[src/rtl/rpi_vga_bridge.sv]
// Raspberry Pi DPI-style colour/sync to 12-bit VGA bridge with synchronisers and output register.
// Optional hsync loss-of-signal watchdog and output blanking built when RPI_VGA_LOS_EN is defined.
module rpi_vga_bridge #(
  parameter int IN_BITS     = 1,
  parameter int SYNC_STAGES = 2,
  parameter int LOS_CYCLES  = 4096,
  parameter bit HS_INV      = 1'b0,
  parameter bit VS_INV      = 1'b0
) (
  input  logic               clk,
  input  logic               rst_n,
  input  logic               rpi_h_sync,
  input  logic               rpi_v_sync,
  input  logic [IN_BITS-1:0] rpi_color,
  input  logic [11:0]        fg_rgb,
  input  logic [11:0]        bg_rgb,
  input  logic [1:0]         mode,
  output logic               h_sync,
  output logic               v_sync,
  output logic [3:0]         r_out,
  output logic [3:0]         g_out,
  output logic [3:0]         b_out,
  output logic               signal_ok,
  output logic [7:0]         frame_count
);

  localparam int SW = IN_BITS + 2;

  if ((IN_BITS != 1 && IN_BITS != 3) || SYNC_STAGES < 2 || SYNC_STAGES > 4 || LOS_CYCLES < 1)
  begin : g_bad_param
    $error("rpi_vga_bridge: illegal parameter combination");
  end

  // Syncs and colour share one packed chain so they can never skew against each other.
  logic [SYNC_STAGES-1:0][SW-1:0] sync_q, sync_d;

  always_comb begin
    sync_d    = sync_q;
    sync_d[0] = {rpi_h_sync, rpi_v_sync, rpi_color};
    for (int i = 1; i < SYNC_STAGES; i++) sync_d[i] = sync_q[i-1];
  end

  always_ff @(posedge clk) begin
    if (!rst_n) sync_q <= '0;
    else        sync_q <= sync_d;
  end

  logic               hs_s, vs_s;
  logic [IN_BITS-1:0] col_s;
  assign {hs_s, vs_s, col_s} = sync_q[SYNC_STAGES-1];

  logic vs_prev_q, vs_prev_d;
  logic vs_rise;
  assign vs_prev_d = vs_s;
  assign vs_rise   = vs_s & ~vs_prev_q;

  always_ff @(posedge clk) begin
    if (!rst_n) vs_prev_q <= 1'b0;
    else        vs_prev_q <= vs_prev_d;
  end

  logic sig_ok_now;

`ifdef RPI_VGA_LOS_EN
  localparam int             CW      = $clog2(LOS_CYCLES + 1);
  localparam logic [CW-1:0]  LOS_MAX = CW'(LOS_CYCLES);

  logic          hs_prev_q, hs_prev_d;
  logic          hs_rise;
  logic [CW-1:0] wd_cnt_q, wd_cnt_d;
  logic          signal_ok_q, signal_ok_d;

  assign hs_prev_d = hs_s;
  assign hs_rise   = hs_s & ~hs_prev_q;

  // An edge clears the counter even on the cycle it would saturate, so the edge wins.
  always_comb begin
    wd_cnt_d = wd_cnt_q;
    if (hs_rise)                  wd_cnt_d = '0;
    else if (wd_cnt_q != LOS_MAX) wd_cnt_d = wd_cnt_q + 1'b1;
    signal_ok_d = (wd_cnt_d < LOS_MAX);
  end

  always_ff @(posedge clk) begin
    if (!rst_n) begin
      hs_prev_q   <= 1'b0;
      wd_cnt_q    <= LOS_MAX;
      signal_ok_q <= 1'b0;
    end else begin
      hs_prev_q   <= hs_prev_d;
      wd_cnt_q    <= wd_cnt_d;
      signal_ok_q <= signal_ok_d;
    end
  end

  // Blank with the same-cycle decision so signal_ok and the outputs change together.
  assign sig_ok_now = signal_ok_d;
  assign signal_ok  = signal_ok_q;
`else
  assign sig_ok_now = 1'b1;
  assign signal_ok  = 1'b1;
`endif

  logic [11:0] base_rgb;

  if (IN_BITS == 1) begin : g_mono
    assign base_rgb = col_s[0] ? fg_rgb : bg_rgb;
  end else begin : g_rgb
    assign base_rgb = {{4{col_s[IN_BITS-1]}}, {4{col_s[1]}}, {4{col_s[0]}}};
  end

  logic [11:0] mode_rgb;

  always_comb begin
    mode_rgb = base_rgb;
    case (mode)
      2'b00:   mode_rgb = base_rgb;
      2'b01:   mode_rgb = ~base_rgb;
      2'b10:   mode_rgb = bg_rgb;
      default: mode_rgb = fg_rgb;
    endcase
  end

  logic [11:0] rgb_q, rgb_d;
  logic        h_sync_q, h_sync_d;
  logic        v_sync_q, v_sync_d;
  logic [7:0]  frame_count_q, frame_count_d;

  always_comb begin
    rgb_d         = '0;
    h_sync_d      = HS_INV;
    v_sync_d      = VS_INV;
    frame_count_d = frame_count_q;
    if (sig_ok_now) begin
      rgb_d    = mode_rgb;
      h_sync_d = hs_s ^ HS_INV;
      v_sync_d = vs_s ^ VS_INV;
    end
    if (vs_rise) frame_count_d = frame_count_q + 8'd1;
  end

  always_ff @(posedge clk) begin
    if (!rst_n) begin
      rgb_q         <= '0;
      h_sync_q      <= HS_INV;
      v_sync_q      <= VS_INV;
      frame_count_q <= '0;
    end else begin
      rgb_q         <= rgb_d;
      h_sync_q      <= h_sync_d;
      v_sync_q      <= v_sync_d;
      frame_count_q <= frame_count_d;
    end
  end

  assign r_out       = rgb_q[11:8];
  assign g_out       = rgb_q[7:4];
  assign b_out       = rgb_q[3:0];
  assign h_sync      = h_sync_q;
  assign v_sync      = v_sync_q;
  assign frame_count = frame_count_q;

endmodule

[config.mk]
export PLATFORM = ihp-sg13g2
export DESIGN_NAME = rpi_vga_bridge
export DESIGN_NICKNAME = d
export VERILOG_FILES = /design/src/rtl/rpi_vga_bridge.sv
export SDC_FILE = /design/constraint.sdc
export NUM_CORES = 1
export LEC_CHECK = 0
export BUFFER_PORTS_ARGS = -buffer_cell sg13g2_buf_2
export CORE_MARGIN = 20
export CORE_UTILIZATION = 45
export DETAILED_ROUTE_END_ITERATION = 6
export PLACE_DENSITY = 0.7
export SETUP_SLACK_MARGIN = 0.4
export SKIP_CTS_REPAIR_TIMING = 1
export SYNTH_ARGS = -nofsm -noshare
export SYNTH_HDL_FRONTEND = slang
export SYNTH_SLANG_ARGS = --single-unit
[constraint.sdc]
create_clock -name clk -period 1 [get_ports clk]
set_input_delay 0.15 -clock clk [delete_from_list [all_inputs] [get_ports clk]]
set_output_delay 0.15 -clock clk [all_outputs]
set_load 0.005 [all_outputs]
; Word level (Yosys, flattened, before mapping)
; Cells that the tools add are included.
[totals]
reg_bits = 28
word_cells = 15
rom_bits = 0
input_bits = 31
output_inout_bits = 23
memories = 0
latchBits = 0
mem_bits_rw = 0
[op_classes]
reduce_logical = 1
n_div = 0
n_shift = 0
magnitude_cmp = 0
eq_ne = 2
n_bitwise = 3
mul = 0
add_sub_neg = 1
n_mux = 2
[op_table]
columns = cell, n
row1 = $pmux 12 s3, 1
row2 = $mux 12, 1
row3 = $not 12->12, 1
row4 = $add 8x1->8 const B, 1
row5 = $eq 2x1->1 const B, 1
row6 = $eq 2x2->1 const B, 1
row7 = $logic_not 2->1, 1
row8 = $and 1x1->1, 1
row9 = $not 1->1, 1

; Depth between registers and ports, before layout
; Gate-level depths: netlist of the first run.
[logic_depth]
word_depth = 3
ltp_mapped = 5
depth_no_buf = 4

; Least setup slack after synthesis of the first run
; OpenSTA, ideal clock, no wires.
[synth_path]
path_kind = register -> register
startpoint = register frame_count_q[0] (netlist: frame_count[0])
endpoint = register frame_count_q[7] (netlist: frame_count[7])
n_path_buf = 0
period_less_slack_ps = 821
t_required_ps = 876
arrival_time_ps = 697
path_stages_with_launch = 5
path_slack_ps = 179
setup_ps = 124
path_cell_list = dfrbpq_1 -> nand3b_1 -> nor4_2 -> xnor2_1 -> nor2_1
[synth_between]
elab_chain_len = 1
[synth_rtl]
columns = element, line_no
row1 = start: declaration, 127  ; logic [7:0] frame_count_q, frame_count_d;
row2 = start signal: assignment, 152  ; frame_count_q <= frame_count_d;
row3 = $add 8x1->8, 139  ; if (vs_rise) frame_count_d = frame_count_q + 8'd1;
; Every way passes these cells.
; A chain may end at the register's enable or synchronous reset.

; Worst setup path after layout of the first run
[layout_path]
startpoint = register frame_count_q[0] (netlist: frame_count[0])
endpoint = register frame_count_q[2] (netlist: frame_count[2])
; The elaborated chain is that of the path after synthesis.

==> impl_metrics.tcl, run 1 <==
set metrics [dict create \
    status "complete, no violations" \
    power_switching_w 0.000381 \
    drc_errors 0 \
    r2r-start "frame_count[0]" \
    instances_no_fill 265 \
    clock_skew_ns 0.00368 \
    rows 19 \
    cp.buffers_inverters 2 \
    final-hold-violation-count 0 \
    postSynthCellCount 153 \
    worstPathCellList "nand3b_1, buf_4, buf_2, nor2_2, xnor2_1, nor2_1" \
    dp_slack_ns 0.0740 \
    cts_buffers 5 \
    wl_metal2_mm 3.34 \
    syn2layout_area_growth_pct 39.3 \
    combinationalPowerShare 0.115 \
    hold_path.class "in -> reg" \
    ios 54 \
    cp_max_fo 4 \
    num_antenna_cells 0 \
    globalplace.congestion 0.547 \
    port_buffers 52 \
    grt_max_degree 9 \
    tightest_slew_ns 0.176 \
    rsz0062_at_grt "yes" \
    grt_pass1_vias 1346 \
    dpl.hpwl_mm 4.67 \
    worst_hold_path.endpoint "sync_d[5]" \
    critPathLaunchType "register" \
    swShare 0.165 \
    die_w_um 117 \
    setup_viol 0 \
    drive_above_1_share 0.325 \
    highest_layer "Metal5" \
    hold_depth 2 \
    ys_warn_count 1 \
    seqPwrFrac 0.686 \
    p_int_w 0.00192 \
    power.leakage_nw 134 \
    finalSetupTns_ns 0 \
    drt_wl_total_mm 6.02 \
    nets 295 \
    grt_util_all_layers 0.0584 \
    min_from "rpi_h_sync" \
    metal3_length_mm 2.43 \
    synth_area_um2 2670 \
    die-area_um2 13700 \
    synth_cell_type_count 18 \
    critical_path_class "reg -> reg" \
    grt_pass1_wl_mm 8.89 \
    drtIter0Drc 143 \
    cts_sinks 28 \
    r2r_cells 6 \
    clk_latency_ns 0.20 \
    antenna_found_initial 0 \
    final_common_cell "buf_2" \
    vdd_drop_max_mv 9.03 \
    slew_headroom 0.930 \
    cp_num_cells 6 \
    drv_fanout 0 \
    placedCellCount 237 \
    setup_slack_ns 0.163 \
    die_y_um 117 \
    fp.coreArea_um2 5520 \
    taps 0 \
    postRouteAntennaNets 0 \
    cts_root_buffer "buf_4" \
    fmax_ghz 1.19 \
    r2r_end "frame_count[2]" \
    end_kind "register" \
    fillCellCount 280 \
    critPathRequiredTime_ns 1.08 \
    via_count 1427 \
    yosysSeqAreaShare 0.514 \
    ctsHtreeMaxLevel 2 \
    final_cell_mix "buf_2 (58), tiehi (29), buf_1 (26)" \
    wire_per_inst_um 22.7 \
    cpPeakStageDelay_ns 0.21 \
    ff2ff_setup_slack_ns 0.16 \
    final_max_slew_viol_count 0 \
    pwr-share-clk 0.199 \
    clockBufferDepth 2 \
    avgSynthCellArea_um2 17.5 \
    p_per_area_nw_per_um2 620 \
    crit_arrival_ns 0.92 \
    timing.final.crit_period_ns 0.837 \
    grt-ovfl-total 0 \
    start_util 0.484 \
    final.period_utilization 0.837 \
    cts_tree "built" \
    crit_path_top_delay_cell "dfrbpq_2" \
    drtPass1Iterations 4 \
    via_per_inst 5.38 \
    dr_wl_metal4_um 242 \
    critPathTopFamily "flip-flops" \
    ys_ff_latch 28 \
    maxCapViolations 0 \
    clkSlewWorstSetupHoldPaths_ns 0.05 \
]
cell families (layout without fill, tap and decap cells):
logic type	count (synthesis)	after routing	synth area share
XOR/XNOR	8	8	0.0435
AND/OR/NAND/NOR	42	42	0.143
AO/OA/AOI/OAI	48	48	0.179
other	1	29	0.00272
multiplexers	12	12	0.0815
buffers and inverters	14	98	0.0367
flip-flops	28	28	0.514
power by group through the flow:
stage / Sequential [W] / Combinational [W] / Clock, W
2_1_floorplan: 0.00160 / 0.000140 / 0
3_3_place_gp: 0.00160 / 0.000240 / 0
3_5_place_dp: 0.00160 / 0.000251 / 0
4_1_cts: 0.00158 / 0.000252 / 0.000480
5_1_grt: 0.00158 / 0.000294 / 0.000513
6_report: 0.00158 / 0.000265 / 0.000459
area by class of cell:
cell class | count | area [um^2] | share of cell area
sequential | 28 | 1390 | 0.373
multi-input combinational | 110 | 1220 | 0.328
timing repair buffer | 86 | 784 | 0.211
tie | 29 | 210 | 0.0566
clock buffer | 8 | 94.3 | 0.0254
inverter | 4 | 23.6 | 0.00634
Yosys cell counts (all sizes together):
master | count | area share
xor2 | 2 | 0.011
and2 | 21 | 0.071
nand3 | 2 | 0.0068
nor4 | 1 | 0.0082
xnor2 | 6 | 0.033
nor3 | 2 | 0.0068
inv | 4 | 0.0082
dfrbpq | 28 | 0.51
nand3b | 1 | 0.0048
a22oi | 24 | 0.098
tiehi | 1 | 0.0027
mux2 | 12 | 0.082
nor2 | 11 | 0.030
nor2b | 2 | 0.0068
buf | 10 | 0.029
a21oi | 24 | 0.082
nand4 | 2 | 0.0082
flip-flops by register name, summed over array words and instances, names as in the netlist:
register	cells
rgb_q	12
frame_count	8
sync_d	3
col_s	1
h_sync	1
hs_s	1
sync_q	1
v_sync	1
metal layers:
metal	track usage	vias up
Metal1	-	763
Metal2	0.159	615
Metal3	0.0841	47
Metal4	0	2
Metal5	0	-
worst max path at each step:
| stage | from | to | slack [ns] |
|---|---|---|---|
| 4_1_cts | v_sync | frame_count[6] | 0.07 |
| 6_report | frame_count[0] | frame_count[2] | 0.16 |
| 5_1_grt | frame_count[0] | frame_count[7] | 0.12 |
| 2_1_floorplan | v_sync | frame_count[7] | 0.20 |
| 3_5_place_dp | mode[0] | rgb_q[1] | 0.07 |
| 3_3_place_gp | mode[0] | rgb_q[3] | 0.13 |
metrics by stage:
| stage | hold WS, ns | cell area, um^2 | util | power, W |
|---|---|---|---|---|
| CTS | 0.0990 | 3500 | 0.635 | 0.00231 |
| finish | 0.106 | 3720 | 0.675 | 0.00231 |
| floorplan | 0.237 | 2960 | - | 0.00174 |
| global route | 0.0900 | 3720 | 0.675 | 0.00239 |
| global placement | 0.250 | 3410 | 0.617 | 0.00184 |
| detailed placement | 0.255 | 3410 | 0.617 | 0.00185 |
Power figures use the tool's default switching activity.
==> run 2: changes to the inputs <==
clock period = 0.8 ns   (was 1 ns; I/O delays follow)
==> impl_metrics.tcl, run 2 (synthesis results as in run 1) <==
set metrics [dict create \
    violations "negative setup slack" \
    dr_wl_metal4_um 434 \
    worstPathCellList "buf_8, and2_1, a21oi_2, a22oi_1, a21oi_2" \
    die_w_um 117 \
    end_kind "register" \
    critPathLaunchType "register" \
    largest_reg_flops 12 \
    fmax_ghz 1.20 \
    postRouteAntennaNets 0 \
    swShare 0.168 \
    cts_sinks 28 \
    setup_slack_ns -0.0316 \
    setup_viol 5 \
    status "finished with violations" \
    grt_pass1_vias 1394 \
    clkSlewWorstSetupHoldPaths_ns 0.05 \
    p_per_area_nw_per_um2 747 \
    final_cell_mix "buf_2 (58), tiehi (29), a22oi_1 (24)" \
    fin_util 0.708 \
    clockBufferDepth 2 \
    die_y_um 117 \
    clk_latency_ns 0.20 \
    drt_wl_total_mm 6.39 \
    via_per_inst 5.58 \
    cpPeakStageDelay_ns 0.26 \
    highest_layer "Metal4" \
    drtPass1Iterations 4 \
    drc_errors 0 \
    ios 54 \
    syn2layout_area_growth_pct 46.3 \
    slew_headroom 0.917 \
    cts_buffers 5 \
    grt-ovfl-total 0 \
    final.period_utilization 1.04 \
    critical_path_class "reg -> reg" \
    nets 297 \
    pwr-share-clk 0.197 \
    dpl.hpwl_mm 4.70 \
    grt_max_degree 9 \
    cts_tree "built" \
    grt_pass1_wl_mm 9.16 \
    tightest_slew_ns 0.207 \
    timing.final.crit_period_ns 0.832 \
    seqPwrFrac 0.678 \
    drive_above_1_share 0.390 \
    fp.coreArea_um2 5520 \
    taps 0 \
    crit_path_top_delay_cell "dfrbpq_2" \
    final_max_slew_viol_count 0 \
    grt_util_all_layers 0.0603 \
    power_switching_w 0.000491 \
    die-area_um2 13700 \
    final-hold-violation-count 0 \
    globalplace.congestion 0.556 \
    rows 19 \
    ctsHtreeMaxLevel 2 \
    combinationalPowerShare 0.125 \
    clock_skew_ns 0.00686 \
    num_antenna_cells 0 \
    wire_per_inst_um 23.9 \
    p_int_w 0.00243 \
    cpMostUsedCell "a21oi_2" \
    final_common_cell "buf_2" \
    port_buffers 52 \
    drtIter0Drc 104 \
    vdd_drop_max_mv 6.05 \
    power.leakage_nw 129 \
    cp_max_fo 8 \
    wl_metal2_mm 3.55 \
    antenna_found_initial 0 \
    maxCapViolations 0 \
    rsz0062_at_grt "yes" \
    drv_fanout 0 \
    metal3_length_mm 2.41 \
    crit_arrival_ns 0.91 \
    hold_path.class "in -> reg" \
    start_util 0.484 \
    via_count 1489 \
    largest_register "rgb_q" \
    critPathRequiredTime_ns 0.88 \
    cts_root_buffer "buf_4" \
    finalSetupTns_ns -0.0778 \
]
[run 2: stage by stage]
step / worst slack, ns / area (um^2) / power, W / cells / hold slack, ns
5_1_grt: -0.0680 / 3910 / 0.00303 / 267 / 0.0559
4_1_cts: -0.0544 / 3610 / 0.00291 / 251 / 0.0642
6_report: -0.0316 / 3910 / 0.00292 / 267 / 0.0722
2_1_floorplan: -0.00228 / 2960 / 0.00218 / 181 / 0.207
3_3_place_gp: -0.0125 / 3510 / 0.00232 / 243 / 0.251
3_5_place_dp: -0.0342 / 3510 / 0.00233 / 243 / 0.251
[run 2: power by group through the flow]
stage                     sequential, W  clock [W]  combinational, W
final                           0.00198   0.000575          0.000365
after floorplan                 0.00200          0          0.000178
after detailed placement        0.00200          0          0.000330
after global routing            0.00198   0.000655          0.000400
after CTS                       0.00197   0.000607          0.000332
after global placement          0.00200          0          0.000318
[run 2: critical path, delay by kind of cell, from the launching register on]
family	cells	cell delay [ns]
buffers and inverters	1	0.11
AO/OA/AOI/OAI	3	0.23
flip-flops	1	0.26
AND/OR/NAND/NOR	1	0.11
[run 2: layout make-up]
class | count | area (um^2)
clock buffers | 8 | 94.3
fillers | 262 | 1610
inverters | 4 | 27.2
multi-input cells | 110 | 1280
flip-flops and latches | 28 | 1390
tie cells | 29 | 210
repair buffers | 88 | 904
[run 2: routing by layer]
layer	GRT usage	vias up
Metal1	-	768
Metal2	0.158	657
Metal3	0.0846	64
Metal4	0.00895	0
Metal5	0	-
[run 2: path summary, 6_finish.rpt]
path                                  from         to  slack (ns)  depth (start not counted)
worst min-delay path            rpi_h_sync  sync_d[5]        0.07                          2
worst max-delay path                 col_s   rgb_q[6]       -0.03                          5
worst min register to register   sync_d[3]      col_s        0.26                          1
worst max register to register       col_s   rgb_q[6]       -0.03                          5
